[src/rtl/serial_sub_ctrl.sv]
// serial_sub_ctrl
//   Bit-serial subtractor controller. It computes a - b - bin over WIDTH bits
//   with a single full-subtractor bit cell, one bit per clock, LSB first.
//
//   Ports
//     clk        rising-edge clock
//     rst_n      synchronous active-low reset
//     start      request, sampled only while idle
//     a, b, bin  minuend, subtrahend and borrow-in, latched on the accepting edge
//     busy       high while running and during the done cycle
//     done       one-cycle completion pulse
//     diff       result a-b-bin mod 2**WIDTH, held until the next completion
//     borrow_out final borrow out of the MSB cell (1 iff a < b+bin)
//
//   state  | meaning
//   IDLE   | waiting for start
//   RUN    | one bit cell evaluation per clock, WIDTH clocks
//   DONE   | result published, done high for this one cycle
module serial_sub_ctrl #(
    parameter int WIDTH = 8,
    parameter int CW    = 5
) (
    input  logic             clk,
    input  logic             rst_n,
    input  logic             start,
    input  logic [WIDTH-1:0] a,
    input  logic [WIDTH-1:0] b,
    input  logic             bin,
    output logic             busy,
    output logic             done,
    output logic [WIDTH-1:0] diff,
    output logic             borrow_out
);

    typedef enum logic [1:0] {
        S_IDLE = 2'b00,
        S_RUN  = 2'b01,
        S_DONE = 2'b10
    } state_t;

    localparam logic [CW-1:0] LAST_BIT = CW'(WIDTH - 1);

    state_t           state_q;
    logic [WIDTH-1:0] a_q;
    logic [WIDTH-1:0] b_q;
    logic [WIDTH-1:0] res_q;
    logic             brw_q;
    logic [CW-1:0]    cnt_q;
    logic             busy_q;
    logic             done_q;
    logic [WIDTH-1:0] diff_q;
    logic             bout_q;

    logic             cell_diff_d;
    logic             cell_brw_d;
    logic [WIDTH-1:0] res_d;

    // Shared full-subtractor cell on the operand LSBs; its diff bit enters the
    // result register at the MSB so that after WIDTH shifts bit 0 sits at bit 0.
    always_comb begin
        cell_diff_d = a_q[0] ^ b_q[0] ^ brw_q;
        cell_brw_d  = (~a_q[0] & b_q[0]) | (~(a_q[0] ^ b_q[0]) & brw_q);
        res_d       = {cell_diff_d, res_q[WIDTH-1:1]};
    end

    always_ff @(posedge clk) begin
        if (!rst_n) begin
            state_q <= S_IDLE;
            a_q     <= '0;
            b_q     <= '0;
            res_q   <= '0;
            brw_q   <= 1'b0;
            cnt_q   <= '0;
            busy_q  <= 1'b0;
            done_q  <= 1'b0;
            diff_q  <= '0;
            bout_q  <= 1'b0;
        end else begin
            case (state_q)
                S_IDLE: begin
                    if (start) begin
                        a_q     <= a;
                        b_q     <= b;
                        brw_q   <= bin;
                        cnt_q   <= '0;
                        busy_q  <= 1'b1;
                        state_q <= S_RUN;
                    end
                end
                S_RUN: begin
                    a_q   <= a_q >> 1;
                    b_q   <= b_q >> 1;
                    brw_q <= cell_brw_d;
                    res_q <= res_d;
                    cnt_q <= cnt_q + CW'(1);
                    if (cnt_q == LAST_BIT) begin
                        diff_q  <= res_d;
                        bout_q  <= cell_brw_d;
                        done_q  <= 1'b1;
                        state_q <= S_DONE;
                    end
                end
                S_DONE: begin
                    done_q  <= 1'b0;
                    busy_q  <= 1'b0;
                    state_q <= S_IDLE;
                end
                // Unused encoding: return to idle, leave outputs untouched.
                default: begin
                    state_q <= S_IDLE;
                end
            endcase
        end
    end

    assign busy       = busy_q;
    assign done       = done_q;
    assign diff       = diff_q;
    assign borrow_out = bout_q;

endmodule

[config.mk]
export PLATFORM = ihp-sg13g2
export DESIGN_NAME = serial_sub_ctrl
export DESIGN_NICKNAME = d
export VERILOG_FILES = /design/src/rtl/serial_sub_ctrl.sv
export SDC_FILE = /design/constraint.sdc
export NUM_CORES = 1
export LEC_CHECK = 0
export BUFFER_PORTS_ARGS = -buffer_cell sg13g2_buf_2
export CAP_MARGIN = 20
export CORE_ASPECT_RATIO = 0.5
export CORE_UTILIZATION = 33
export CTS_CLUSTER_DIAMETER = 120
export CTS_CLUSTER_SIZE = 7
export DETAILED_ROUTE_END_ITERATION = 10
export SLEW_MARGIN = 0
export SYNTH_ARGS = -nofsm -noshare
export SYNTH_HDL_FRONTEND = slang
export SYNTH_SLANG_ARGS = --single-unit
[constraint.sdc]
create_clock -name clk -period 3.3 [get_ports clk]
set_clock_uncertainty 0.1 [all_clocks]
set_input_delay 0.33 -clock clk [delete_from_list [all_inputs] [get_ports clk]]
set_output_delay 0.33 -clock clk [all_outputs]
set_load 0.02 [all_outputs]
[ihp-sg13g2_excerpts/config.mk]
# Excerpt of ihp-sg13g2/config.mk
# A value set with ?= is a default, which the design's own settings replace.
export DONT_USE_CELLS += \
sg13g2_lgcp_1 \
sg13g2_sighold \
sg13g2_slgcp_1 \
sg13g2_dfrbp_2
export IO_PLACER_V ?= Metal2
export IO_PLACER_H ?= Metal3
export MIN_ROUTING_LAYER    ?= Metal2
export MAX_ROUTING_LAYER    ?= Metal5
[ihp-sg13g2_excerpts/tech.lef]
# Excerpt of ihp-sg13g2/lef/sg13g2_tech.lef
LAYER Metal1
  TYPE ROUTING ;
  DIRECTION HORIZONTAL ;
  PITCH 0.42 ;
  WIDTH 0.16 ;
END Metal1
LAYER Metal2
  TYPE ROUTING ;
  DIRECTION VERTICAL ;
  PITCH 0.48 ;
  WIDTH 0.20 ;
END Metal2
LAYER Metal3
  TYPE ROUTING ;
  DIRECTION HORIZONTAL ;
  PITCH 0.42 ;
  WIDTH 0.20 ;
END Metal3
LAYER Metal4
  TYPE ROUTING ;
  DIRECTION VERTICAL ;
  PITCH 0.48 ;
  WIDTH 0.20 ;
END Metal4
LAYER Metal5
  TYPE ROUTING ;
  DIRECTION HORIZONTAL ;
  PITCH 0.42 ;
  WIDTH 0.20 ;
END Metal5
# Excerpt of ihp-sg13g2/lef/sg13g2_stdcell.lef
SITE CoreSite
  CLASS CORE ;
  SIZE 0.48 BY 3.78 ;
END CoreSite
[ihp-sg13g2_excerpts/setRC.tcl]
# Excerpt of ihp-sg13g2/setRC.tcl
# kohm/um and pF/um, for estimates until the routed wires are extracted.
set_layer_rc -layer Metal2 -resistance 2.53519E-03 -capacitance 1.69121E-04
set_layer_rc -layer Metal3 -resistance 1.54329E-03 -capacitance 1.82832E-04
set_layer_rc -layer Metal4 -resistance 6.31424E-04 -capacitance 1.66454E-04
set_layer_rc -layer Metal5 -resistance 6.84051E-04 -capacitance 8.57431E-05
set_wire_rc -signal -resistance 2.07259E-03 -capacitance 1.73072E-04
set_wire_rc -clock -resistance 2.48603E-03 -capacitance 1.44812E-04
[ihp-sg13g2_excerpts/cells.lib]
/* Excerpt of the cell library that the flow read, with its values unchanged. It holds, for a
   selection of cell families, the type with the most total area after synthesis (run 1). Some cells
   of the worst setup path after synthesis (run 1) are included. Some of that path's arcs have their
   delay table, in full. Further tables are examples, with their first few index points only.
   Everything else is left out. */
/* ihp-sg13g2/lib/sg13g2_stdcell_typ_1p20V_25C.lib */
library (sg13g2_stdcell_typ_1p20V_25C) {
  delay_model : table_lookup;
  capacitive_load_unit (1,pf);
  leakage_power_unit : "1pW";
  time_unit : "1ns";
  voltage_unit : "1V";
  nom_temperature : 25;
  nom_voltage : 1.2;
  operating_conditions (sg13g2_stdcell_typ_1p20V_25C) {
    process : 1;
    temperature : 25;
    voltage : 1.2;
  }
  lu_table_template (TIMING_DELAY_7x7ds1) {
    variable_1 : input_net_transition;
    variable_2 : total_output_net_capacitance;
  }
  power_lut_template (passive_POWER_7x1ds1) {
    variable_1 : input_transition_time;
  }
  cell (sg13g2_a21oi_1) {
    area : 9.072;
    cell_leakage_power : 114.477;
    pin (Y) {
      direction : "output";
      function : "!((A1*A2)+B1)";
    }
    pin (A1) {
      direction : "input";
      capacitance : 0.00301392;
      rise_capacitance : 0.00298592;
      fall_capacitance : 0.00304192;
    }
    pin (A2) {
      direction : "input";
      capacitance : 0.00304949;
      rise_capacitance : 0.00309582;
      fall_capacitance : 0.00300316;
    }
    pin (B1) {
      direction : "input";
      capacitance : 0.00287829;
      rise_capacitance : 0.0029488;
      fall_capacitance : 0.00280779;
    }
  }
  cell (sg13g2_and2_1) {
    area : 9.072;
    pin (X) {
      direction : "output";
      function : "(A*B)";
      timing () {
        related_pin : "B";
        timing_sense : positive_unate;
        timing_type : combinational;
        cell_rise (TIMING_DELAY_7x7ds1) {
          index_1 ("0.0186, 0.0966, 0.174, 0.3294, 0.6408, 1.263, 2.5074");
          index_2 ("0.001, 0.0234, 0.039, 0.0648, 0.108, 0.18, 0.3");
          values ( \
            "0.0708644, 0.139707, 0.183297, 0.254913, 0.374553, 0.573992, 0.906072", \
            "0.101782, 0.171414, 0.21506, 0.286705, 0.406499, 0.60576, 0.938076", \
            "0.12286, 0.19369, 0.237393, 0.309169, 0.428788, 0.628273, 0.960245", \
            "0.153264, 0.226618, 0.270243, 0.341977, 0.461873, 0.661303, 0.993491", \
            "0.194895, 0.275986, 0.319144, 0.390797, 0.510158, 0.709518, 1.04161", \
            "0.249501, 0.343695, 0.388548, 0.460117, 0.57928, 0.778562, 1.11102", \
            "0.321032, 0.436225, 0.485923, 0.559083, 0.679413, 0.879465, 1.2122" \
          );
        }
      }
    }
    pin (A) {
      direction : "input";
      capacitance : 0.00254256;
      rise_capacitance : 0.00254437;
      fall_capacitance : 0.00254074;
    }
    pin (B) {
      direction : "input";
      capacitance : 0.00253612;
      rise_capacitance : 0.0025895;
      fall_capacitance : 0.00248274;
    }
  }
  cell (sg13g2_buf_2) {
    area : 9.072;
    pin (X) {
      direction : "output";
      function : "A";
      timing () {
        related_pin : "A";
        timing_sense : positive_unate;
        timing_type : combinational;
        cell_fall (TIMING_DELAY_7x7ds1) {
          index_1 ("0.0186, 0.0966, 0.174, 0.3294, 0.6408, 1.263, 2.5074");
          index_2 ("0.001, 0.0468, 0.078, 0.1296, 0.216, 0.36, 0.6");
          values ( \
            "0.0610477, 0.122568, 0.157706, 0.215185, 0.311077, 0.470558, 0.736255", \
            "0.0973287, 0.160149, 0.195372, 0.252816, 0.348678, 0.508213, 0.773823", \
            "0.121182, 0.185907, 0.221283, 0.278717, 0.374545, 0.533945, 0.799671", \
            "0.154834, 0.224317, 0.259635, 0.317004, 0.4127, 0.572011, 0.837483", \
            "0.200369, 0.278554, 0.314848, 0.371552, 0.466412, 0.625818, 0.890958", \
            "0.25536, 0.348347, 0.386094, 0.442896, 0.537948, 0.696205, 0.961124", \
            "0.323575, 0.436744, 0.478766, 0.539276, 0.635419, 0.794093, 1.05872" \
          );
        }
      }
    }
    pin (A) {
      direction : "input";
      capacitance : 0.00261926;
      rise_capacitance : 0.002663;
      fall_capacitance : 0.00257552;
    }
  }
  cell (sg13g2_dfrbpq_1) {
    area : 48.9888;
    cell_leakage_power : 510.516;
    pin (Q) {
      direction : "output";
      function : "IQ";
    }
    pin (CLK) {
      direction : "input";
      capacitance : 0.00276968;
      rise_capacitance : 0.00296935;
      fall_capacitance : 0.00253673;
      internal_power () {
        rise_power (passive_POWER_7x1ds1) {
          index_1 ("0.0186, 0.0966, 0.174");
          values ( \
            "0.0110468, 0.0106605, 0.0106869" \
          );
        }
      }
    }
    pin (D) {
      direction : "input";
      capacitance : 0.00141962;
      rise_capacitance : 0.00140953;
      fall_capacitance : 0.00142972;
    }
    pin (RESET_B) {
      direction : "input";
      capacitance : 0.00508666;
      rise_capacitance : 0.00509659;
      fall_capacitance : 0.00507838;
    }
    ff (IQ,IQN) {
      clear : "RESET_B'";
      clocked_on : "CLK";
      next_state : "D";
    }
  }
  cell (sg13g2_nand2_1) {
    area : 7.2576;
    cell_leakage_power : 81.2456;
    pin (Y) {
      direction : "output";
      function : "!(A*B)";
    }
    pin (A) {
      direction : "input";
      capacitance : 0.00288593;
      rise_capacitance : 0.00292764;
      fall_capacitance : 0.00284422;
    }
    pin (B) {
      direction : "input";
      capacitance : 0.00297812;
      rise_capacitance : 0.00309603;
      fall_capacitance : 0.0028602;
    }
  }
  cell (sg13g2_nor2_1) {
    area : 7.2576;
    cell_leakage_power : 82.9235;
    pin (Y) {
      direction : "output";
      function : "!(A+B)";
    }
    pin (A) {
      direction : "input";
      capacitance : 0.00304068;
      rise_capacitance : 0.00301218;
      fall_capacitance : 0.00306918;
    }
    pin (B) {
      direction : "input";
      capacitance : 0.00291906;
      rise_capacitance : 0.00299277;
      fall_capacitance : 0.00284534;
    }
  }
  cell (sg13g2_o21ai_1) {
    area : 9.072;
    cell_leakage_power : 126.64;
    pin (Y) {
      direction : "output";
      function : "!((A1+A2)*B1)";
      timing () {
        related_pin : "A2";
        timing_sense : negative_unate;
        timing_type : combinational;
        cell_rise (TIMING_DELAY_7x7ds1) {
          index_1 ("0.0186, 0.0966, 0.174, 0.3294, 0.6408, 1.263, 2.5074");
          index_2 ("0.001, 0.0234, 0.039, 0.0648, 0.108, 0.18, 0.3");
          values ( \
            "0.0584838, 0.216364, 0.323736, 0.501108, 0.797254, 1.29094, 2.11355", \
            "0.0878974, 0.251992, 0.359716, 0.537206, 0.834034, 1.32767, 2.1505", \
            "0.108542, 0.286795, 0.394957, 0.572486, 0.869307, 1.3633, 2.186", \
            "0.138326, 0.351492, 0.466028, 0.646014, 0.942668, 1.43697, 2.25916", \
            "0.182284, 0.454787, 0.590403, 0.787454, 1.09313, 1.58775, 2.4096", \
            "0.246029, 0.602823, 0.773941, 1.01491, 1.36082, 1.8818, 2.7062", \
            "0.341258, 0.812032, 1.03885, 1.34698, 1.78162, 2.39048, 3.28783" \
          );
        }
      }
    }
    pin (A1) {
      direction : "input";
      capacitance : 0.00337155;
      rise_capacitance : 0.00346418;
      fall_capacitance : 0.00327892;
    }
    pin (A2) {
      direction : "input";
      capacitance : 0.0033406;
      rise_capacitance : 0.00352754;
      fall_capacitance : 0.00315366;
    }
    pin (B1) {
      direction : "input";
      capacitance : 0.00320963;
      rise_capacitance : 0.00329962;
      fall_capacitance : 0.00311964;
    }
  }
}
**The excerpt's cells in the synthesized netlist (run 1)**

Instances and area:

| library cell | number | area (µm²) |
|---|---|---|
| dfrbpq_1 | 42 | 2057.5 |
| o21ai_1 | 27 | 244.9 |
| a21oi_1 | 18 | 163.3 |
| nand2_1 | 18 | 130.6 |
| nor2_1 | 17 | 123.4 |
| and2_1 | 4 | 36.3 |
| buf_2 | 4 | 36.3 |
| types not in the excerpt (22) | 101 | 1104.7 |
| total | 231 | 3897.1 |

**Worst setup path after synthesis (run 1), arc by arc**

Ideal clock, no wire load.

- Path type: input -> register
- Arrival at the input port: 0.3300 ns

Arcs:

| library cell | pins | edge in and out | slew at the input (ns) | output load (pF) | cell delay (ns) | output arrival (ns) |
|---|---|---|---|---|---|---|
| buf_2 | A to X | fall to fall | 0.0000 | 0.0261 | 0.0860 | 0.4160 |
| inv_1 | A to Y | fall to rise | 0.0517 | 0.0198 | 0.0910 | 0.5069 |
| buf_2 | A to X | rise to rise | 0.0911 | 0.0270 | 0.1312 | 0.6382 |
| a22oi_1 | A2 to Y | rise to fall | 0.0672 | 0.0032 | 0.0768 | 0.7149 |
| o21ai_1 | A2 to Y | fall to rise | 0.0543 | 0.0026 | 0.0834 | 0.7983 |
| and2_1 | B to X | rise to rise | 0.0677 | 0.0014 | 0.0916 | 0.8899 |

- Arrival: 0.8899 ns
- Data required time: 3.0829 ns
- Slack: 2.1930 ns

==> results of run 1 <==
==> critical path, cell delays in order, from the launching register on <==
cell      delay, ns
dfrbpq_1       0.22
nand3_1        0.20
nor4_2         0.21
buf_1          0.21
buf_1          0.20
nand2b_1       0.12
a21oi_2        0.05
==> metrics by stage <==
step / cell area (µm²) / hold WS (ns)
floorplan: 4190 / 0.175
global placement: 4460 / 0.186
detailed placement: 4460 / 0.190
CTS: 4710 / 0.198
global route: 4710 / 0.213
finish: 4710 / 0.194
==> cells by family (layout without fill, tap and decap cells) <==
logic type      after synthesis  in the layout  share of synthesized area (%)
compound gates               70             70                           19.1
xor+xnor                      2              2                          0.745
buf+inv                      29             80                           6.01
flops                        42             42                           52.8
mux                           3              3                           1.44
other cells                   1             42                          0.186
simple gates                 84             84                           19.7
==> where the power goes <==
| group | internal (µW) | switching, µW | total (µW) |
|---|---|---|---|
| registers | 714 | 10.1 | 725 |
| clock network | 206 | 136 | 342 |
| logic | 28.8 | 43.7 | 72.6 |
| total | 949 | 190 | 1140 |
==> registers in the layout, summed over array words and instances (netlist names), 2 cells and up <==
| register | cells |
|---|---|
| a_q | 8 |
| b_q | 8 |
| diff | 8 |
| cnt_q | 5 |
| state_q | 2 |
| res_q | 7 |
==> placed cells by master, fill, tap and decap left out <==
master     n
a21o_1     2
nor2b_1    2
a21oi_1   18
mux2_2     1
a22oi_1    6
tiehi     42
buf_8      9
nand2_1   18
nor3_1     7
nand3_1    1
mux2_1     2
o21ai_1   27
nand2b_1  14
buf_1     22
and2_1     4
nor4_2     1
nor2_2     1
or3_1      8
nor3_2     1
buf_2     30
nor4_1     2
a21oi_2    9
xnor2_1    2
nand2_2    8
dfrbpq_1  42
nor2_1    17
inv_1     19
a221oi_1   8
==> final cells by class <==
type | count | area (µm²)
Tie cell | 42 | 305
Multi-Input combinational cell | 159 | 1600
Clock inverter | 6 | 32.7
Sequential cell | 42 | 2060
Inverter | 13 | 70.8
Fill cell | 701 | 6290
Clock buffer | 9 | 212
Timing Repair Buffer | 52 | 432
==> final timing paths <==
kind	from	slack [ns]	end
setup / recovery	cnt_q[1]$_SDFFE_PN0P_	1.85	diff[6]$_SDFFE_PN0P_
hold / removal	res_q[1]$_SDFFE_PN0P_	0.19	diff[0]$_SDFFE_PN0P_
setup reg to reg	cnt_q[1]$_SDFFE_PN0P_	1.85	diff[6]$_SDFFE_PN0P_
hold reg to reg	res_q[1]$_SDFFE_PN0P_	0.19	diff[0]$_SDFFE_PN0P_
==> routing by layer <==
metal	global-route usage (%)	part of all wire [%]	vias up	routed length, µm
Metal4	0	2.3	0	160
Metal1	-	-	964	-
Metal3	7.25	44	23	2990
Metal2	11.9	54	755	3690
Metal5	0	0	-	0
==> results by group, run 1 <==
Logic synthesis
  • Flops & latches, synth: 42
  • Main synth FF type: dfrbpq_1
  • Syn Inst Count: 231
  • Synth cell count leaders: dfrbpq_1, o21ai_1, a21oi_1, nand2_1, nor2_1
  • Syn avg cell area: 16.9 µm²
  • Yosys cell types: 29
  • Share of the yosys chip area belonging to registers: 52.8%
  • Synthesized cell area: 0.00390 mm²
  • Synth area leader: dfrbpq_1
  • Synth Warn #: 1
  • Yosys top cell area share: 52.8%
  • Most frequent cell after synthesis: dfrbpq_1
  • Synth area leaders: dfrbpq_1, o21ai_1, a21oi_1

GRT
  • First-pass GRT wire length: 11.1 mm
  • Tot GR Track Use: 4.64%
  • Overflow left after global routing: 0
  • Vias in the first global route: 1812
  • Pin count of the biggest net entering global routing: 9
  • Initial antenna violation count: 0

STA
  • Measured slew at the worst slew-check pin: 0.398 ns
  • Max-slew headroom: 84.1%
  • Slack of the critical path: 1.85 ns
  • F_max: 0.691 GHz
  • Hold Violations, Final: 0
  • Final Slew Violations: 0
  • Period utilization: 43.9%
  • RSZ-0062 raised after global routing: false
  • Tmin final: 1.45 ns
  • # setup viols final: 0
  • Max-fanout violation count: 0
  • Setup tns final: 0 ns

Routing
  • Routed Antenna Nets: 0
  • Residual DRC: 0
  • Drt wl/cell: 21.1 µm
  • WL final: 6.83 mm
  • Via Count: 1742
  • DR pass1 iterations: 4
  • DR vias/cell: 5.39
  • Iteration-0 DRC count of the detailed router: 72

Run status
  • Outcome: finished, final reports clean

Floorplan
  • Chip height: 112 µm
  • IO Count: 31
  • Initial Util: 35.4%
  • Std cell rows: 19
  • # Taps: 0
  • Die W: 189 µm
  • Core ar.: 0.0110 mm²
  • DIE AREA: 0.0211 mm²

Place
  • Number of port buffers: 30
  • Pre-CTS setup slack: 1.85 ns
  • Cell count after placement: 308
  • RePlAce Congestion: 0.489
  • DP Wirelength: 5.20 mm

Final layout
  • Fin util: 42.8%
  • Post-route insts no fill: 323
  • Share of layout cells above drive strength 1: 18.6%
  • Area growth, synth to finish: 20.8%
  • Ant diodes: 0
  • Fin nets: 339

Clock tree
  • CTS buffer count: 9
  • Worst-Skew Late Latency: 0.17 ns
  • Setup bufs post-CTS: 0
  • Post-CTS resize count: 0
  • Cell chosen for the clock root: buf_8
  • H-tree depth: 3
  • CTS hold repair buffers: 0
  • Sink Count: 42
  • Clk pin slew, worst setup/hold paths: 0.03 ns
  • CTS tree: built
  • Longest Clk Path Bufs: 2

Setup path
  • Crit end category: flip-flop
  • Worst Setup Path Type: reg -> reg
  • R2R depth: 6
  • CP Data Arrival Time: 1.39 ns
  • WP data required: 3.24 ns
  • CP startpoint kind: flip-flop
  • Max FO, Critical Path: 7

Min path
  • Min-delay worst type: reg -> reg
  • Hold Path Depth: 2

Pwr
  • Power Dens Cells: 242 mW/mm²
  • Pleak: 0.409 µW
  • Worst IR drop on VDD: 0.00355 V
  • Total power: 1140 µW

Flow run
  • Max-capacitance violation count: 0
(Power assumes the default switching activity.)
==> inputs of run 2 (changes only) <==
- clock period: 3.3 -> 1.29 ns (I/O delays scaled with it)
==> run 2 against run 1 <==
Sequential cell count unchanged. Count of clock-buffer cells in the layout unchanged. Core utilization up 0.50 points. Hold slack worse by 0.12 ns. Global-route usage up 0.15 points. Non-clock buffer count up 6. Worst setup slack worse by 1.7 ns. Final area up 1.2%. Power rose to 2.6 times the previous value. Critical path type unchanged. Highest routed layer unchanged.
==> results by group, run 2 (same netlist as run 1, synthesis figures left out) <==
Routing
  • DR pass1 iterations: 4
  • Iteration-0 DRC count of the detailed router: 88
  • WL Metal2: 3.83 mm
  • Drt wl/cell: 21.3 µm
  • Routed Antenna Nets: 0
  • DR vias/cell: 5.48
  • Metal3 wire len: 3.01 mm
  • WL Metal4: 147 µm
  • WL final: 6.99 mm
  • Via Count: 1802
  • Residual DRC: 0

Clock tree
  • Worst-Skew Late Latency: 0.17 ns
  • Clk pin slew, worst setup/hold paths: 0.03 ns
  • CTS buffer count: 9
  • Post-CTS resize count: 0
  • CTS hold repair buffers: 0
  • Cell chosen for the clock root: buf_8
  • Longest Clk Path Bufs: 2
  • Sink Count: 42
  • Setup bufs post-CTS: 0
  • H-tree depth: 3
  • CTS tree: built

STA
  • Period utilization: 89.1%
  • # setup viols final: 0
  • Final Slew Violations: 0
  • Tmin final: 1.15 ns
  • Hold Violations, Final: 0
  • RSZ-0062 raised after global routing: false
  • Setup tns final: 0 ns
  • Measured slew at the worst slew-check pin: 0.366 ns
  • F_max: 0.870 GHz
  • Max-fanout violation count: 0
  • Max-slew headroom: 85.4%

GRT
  • GR Layer Usage Metal3: 7.30%
  • Metal2 Usage GRT: 12.5%
  • Overflow left after global routing: 0
  • Vias in the first global route: 1920
  • Global routing usage on Metal4: 0%
  • First-pass GRT wire length: 11.6 mm
  • Most Crowded Layer GR: Metal2
  • Pin count of the biggest net entering global routing: 9
  • Tot GR Track Use: 4.78%
  • Initial antenna violation count: 0

Setup path
  • Crit path top cell by count: nand2b_1
  • Critical path's slowest cell: dfrbpq_1
  • WP data required: 1.25 ns
  • CP startpoint: state_q[1]$_SDFFE_PN0P_
  • Crit end category: flip-flop
  • Max FO, Critical Path: 6
  • Critical path buffers and inverters: 1
  • Worst Setup Path Type: reg -> reg
  • Reg-to-reg critical path startpoint: state_q[1]$_SDFFE_PN0P_
  • R2R depth: 5
  • Top delay family on crit path: simple AND/OR/NAND/NOR gates
  • Worst path max stage delay: 0.22 ns
  • Worst-path cell chain: nand2b_1 -> nor4_2 -> buf_1 -> nand2b_1 -> a21oi_2
  • Crit. path cell count: 5
  • Worst r2r dst: diff[0]$_SDFFE_PN0P_
  • CP startpoint kind: flip-flop
  • Worst R2R Setup Slack: 0.14 ns
  • Crit path to: diff[0]$_SDFFE_PN0P_
  • CP Data Arrival Time: 1.11 ns

Place
  • DP Wirelength: 5.35 mm
  • RePlAce Congestion: 0.501
  • Number of port buffers: 30

Run status
  • Outcome: finished, final reports clean

Floorplan
  • DIE AREA: 0.0211 mm²
  • IO Count: 31
  • Die W: 189 µm
  • Std cell rows: 19
  • # Taps: 0
  • Core ar.: 0.0110 mm²
  • Initial Util: 35.4%
  • Chip height: 112 µm

Pwr
  • Power Internal: 2430 µW
  • Switching power: 484 µW
  • Clock share of power: 29.9%
  • Pleak: 0.407 µW
  • Worst IR drop on VDD: 0.00394 V
  • Power Dens Cells: 612 mW/mm²
  • Sequential Power Share: 63.6%
  • Switching share of power: 16.6%
  • Logic pwr share: 6.5%

Final layout
  • Fin nets: 345
  • Fill cell count: 688
  • Storage cell area: 0.00206 mm²
  • Commonest non-fill, non-tap cells in the layout: dfrbpq_1, tiehi, buf_2
  • Ant diodes: 0
  • Area of the multi-input gates: 0.00160 mm²
  • Area growth, synth to finish: 22.2%
  • Fin util: 43.3%
  • Share of layout cells above drive strength 1: 19.1%

Min path
  • Min-delay worst type: in -> reg

Flow run
  • Max-capacitance violation count: 0
-- run 2: area by class of cell --
| cell class | count | area share, % |
|---|---|---|
| clock inverter | 6 | 0.686 |
| clock buffer | 9 | 4.46 |
| sequential | 42 | 43.2 |
| inverter | 13 | 1.49 |
| tie | 42 | 6.40 |
| timing repair buffer | 58 | 10.2 |
| multi-input combinational | 159 | 33.6 |
-- run 2: how the worst min path moves through the flow --
| stage | start | endpoint | cells after the start |
|---|---|---|---|
| 6_report | rst_n | a_q[6]$_SDFFE_PN0P_ | 3 |
| 5_1_grt | rst_n | a_q[5]$_SDFFE_PN0P_ | 3 |
| 4_1_cts | rst_n | a_q[6]$_SDFFE_PN0P_ | 3 |
| 3_5_place_dp | res_q[1]$_SDFFE_PN0P_ | diff[0]$_SDFFE_PN0P_ | 2 |
| 3_3_place_gp | res_q[1]$_SDFFE_PN0P_ | diff[0]$_SDFFE_PN0P_ | 2 |
| 2_1_floorplan | res_q[1]$_SDFFE_PN0P_ | diff[0]$_SDFFE_PN0P_ | 2 |
-- run 2: layer usage --
| layer | vias up | share of wire (%) |
|---|---|---|
| Metal1 | 979 | - |
| Metal5 | - | 0 |
| Metal4 | 0 | 2.1 |
| Metal3 | 34 | 43 |
| Metal2 | 789 | 55 |
-- run 2: worst reg2reg max path, stage delays in order, from the launching register on --
cell and delay (ns):
dfrbpq_1 0.22, nand2b_1 0.13, nor4_2 0.20, buf_1 0.21, nand2b_1 0.12, a21oi_2 0.05
-- run 2: through the flow --
| stage | instance area, µm² | cells | hold slack (ns) | setup WS [ns] | power, µW |
|---|---|---|---|---|---|
| after floorplan | 4190 | 272 | 0.175 | 0.230 | 1990 |
| after global placement | 4520 | 314 | 0.177 | 0.207 | 2050 |
| after detailed placement | 4520 | 314 | 0.180 | 0.156 | 2060 |
| after CTS | 4760 | 329 | 0.0607 | 0.142 | 2940 |
| after global routing | 4760 | 329 | 0.0726 | 0.0598 | 3020 |
| final | 4760 | 329 | 0.0716 | 0.141 | 2920 |
-- run 2: power groups by stage --
stage	logic (µW)	clock network [µW]	registers, µW
after global placement	185	0	1870
final	191	870	1850
after detailed placement	188	0	1870
after global routing	218	943	1860
after CTS	189	895	1850
after floorplan	129	0	1860
==> inputs of run 3 (changes only) <==
- CORE_ASPECT_RATIO: 0.5 -> 0.7
- PLACE_DENSITY_LB_ADDON: unset -> 0.1
- SETUP_SLACK_MARGIN: unset -> 0.15
==> run 3 against run 2 <==
Global-route usage rose by 0.16 points. Critical path depth unchanged. Hold slack lost 0.033 ns. Sequential cell count unchanged. Register-to-register slack improved by 0.07 ns. Worst setup slack improved by 0.068 ns. Combinational power is 5% higher. Die area fell by 1.6%. Non-clock buffer count grew 4. Critical endpoint unchanged. Highest routed layer unchanged.
==> results by group, run 3 (same netlist as run 1, synthesis figures left out) <==
Flow run
  • Max-capacitance violation count: 0

Floorplan
  • Core ar.: 0.0113 mm²
  • DIE AREA: 0.0208 mm²
  • # Taps: 0
  • IO Count: 31
  • Die W: 165 µm
  • Chip height: 126 µm
  • Std cell rows: 23
  • Initial Util: 34.6%

Final layout
  • Share of layout cells above drive strength 1: 22.5%
  • Fill cell count: 721
  • Commonest non-fill, non-tap cells in the layout: tiehi, dfrbpq_1, buf_2
  • Most common cell after layout, fill and taps aside: tiehi
  • Area growth, synth to finish: 22.6%
  • Design Area, Final: 0.00478 mm²
  • Fin nets: 349
  • Ant diodes: 0

STA
  • Max-slew headroom: 84.2%
  • Hold Violations, Final: 0
  • F_max: 0.924 GHz
  • Setup tns final: 0 ns
  • Max-fanout violation count: 0
  • Slack of the critical path: 0.208 ns
  • # setup viols final: 0
  • Period utilization: 83.9%
  • Tmin final: 1.08 ns
  • RSZ-0062 raised after global routing: true
  • Final Slew Violations: 0
  • Measured slew at the worst slew-check pin: 0.397 ns

Setup path
  • Crit end category: flip-flop
  • CP Data Arrival Time: 1.09 ns
  • CP startpoint kind: flip-flop
  • WP data required: 1.30 ns
  • Worst Setup Path Type: reg -> reg
  • Max FO, Critical Path: 7

GRT
  • Global routing usage on Metal4: 0%
  • Overflow left after global routing: 0
  • First-pass GRT wire length: 11.2 mm
  • Vias in the first global route: 1903
  • Initial antenna violation count: 0
  • Pin count of the biggest net entering global routing: 9
  • Tot GR Track Use: 4.94%
  • Metal2 Usage GRT: 10.4%
  • Most Crowded Layer GR: Metal2
  • GR Layer Usage Metal3: 9.37%

Pwr
  • Worst IR drop on VDD: 0.00556 V
  • Power Dens Cells: 549 mW/mm²
  • Pleak: 0.420 µW

Min path
  • Min-delay worst type: in -> reg

Clock tree
  • Worst-Skew Late Latency: 0.23 ns
  • H-tree depth: 3
  • Sink Count: 42
  • Cell chosen for the clock root: buf_4
  • Clk pin slew, worst setup/hold paths: 0.05 ns
  • CTS buffer count: 9
  • CTS tree: built
  • Longest Clk Path Bufs: 2

Routing
  • Drt wl/cell: 21.6 µm
  • Routed Antenna Nets: 0
  • Residual DRC: 0
  • WL Metal4: 27 µm
  • WL final: 7.21 mm
  • Via Count: 1786
  • DR vias/cell: 5.36
  • Metal3 wire len: 3.56 mm
  • Iteration-0 DRC count of the detailed router: 60
  • DR pass1 iterations: 4
  • WL Metal2: 3.62 mm

Place
  • Post-DP Area: 0.00453 mm²
  • RePlAce Congestion: 0.465
  • Number of port buffers: 30
  • DP Wirelength: 5.41 mm
  • Pre-CTS setup slack: 0.0997 ns

Run status
  • Outcome: finished, final reports clean
[run 3: cell count changes in the layout (fill, tap and decap cells not counted)]
cell and change:
buf_4 +9, buf_8 -7, dfrbpq_1 -4, dfrbpq_2 +4
buf_2 +3, buf_1 -2, dlygate4sd3_1 +1, inv_1 -1
inv_2 +1, nand2b_1 -1, nand2b_2 +1, nor3_1 -1
nor3_2 +1
[run 3: path summary, 6_finish.rpt]
kind | from | slack (ns) | endpoint | depth (start not counted)
setup / recovery | cnt_q[0]$_SDFFE_PN0P_ | 0.21 | diff[0]$_SDFFE_PN0P_ | 5
hold / removal | b[2] | 0.04 | b_q[2]$_SDFFE_PN0P_ | 3
setup reg to reg | cnt_q[0]$_SDFFE_PN0P_ | 0.21 | diff[0]$_SDFFE_PN0P_ | 5
hold reg to reg | diff[7]$_SDFFE_PN0P_ | 0.20 | diff[7]$_SDFFE_PN0P_ | 2
[run 3: area by class of cell]
class,count,area [µm²],area share (%)
flip-flops and latches,42,2060,43.2
repair buffers,62,562,11.8
clock inverters,6,32.7,0.683
inverters,13,72.6,1.52
multi-input cells,159,1610,33.7
clock buffers,9,131,2.73
tie cells,42,305,6.38
[run 3: report_power, final]
part	switching, µW	internal (µW)	total [µW]
Clock	305	270	575
Combinational	115	84.8	200
Sequential	26.9	1820	1850
[run 3: per-stage QoR]
| stage | std cells | hold slack (ns) | util, % | power [µW] |
|---|---|---|---|---|
| 2_1_floorplan | 272 | 0.175 | - | 1990 |
| 3_3_place_gp | 312 | 0.188 | 40.2 | 2060 |
| 3_5_place_dp | 312 | 0.189 | 40.2 | 2060 |
| 4_1_cts | 330 | 0.0218 | 42.0 | 2650 |
| 5_1_grt | 333 | 0.0451 | 42.4 | 2730 |
| 6_report | 333 | 0.0382 | 42.4 | 2630 |
[run 3: what timing repair did]
| item | CTS | global route |
|---|---|---|
| hold buffers | 1 | 0 |
| setup buffers | 2 | 3 |
| endpoints found under the setup margin | 18 | 33 |
| endpoints found under the hold margin | 4 | 0 |
| pin swaps | 0 | 9 |
| gates resized for setup | 3 | 10 |
[run 3: worst max-delay path, cell delays in order, from the launching register on]
cell and delay, ns:
dfrbpq_2 0.21, nand3_1 0.13, nor4_2 0.22, buf_4 0.18, nand2b_1 0.09, a21oi_2 0.05
[run 3: layer usage]
metal / up-vias / part of all wire [%]
Metal1: 984 / -
Metal4: 0 / 0.37
Metal3: 12 / 49
Metal5: - / 0
Metal2: 790 / 50
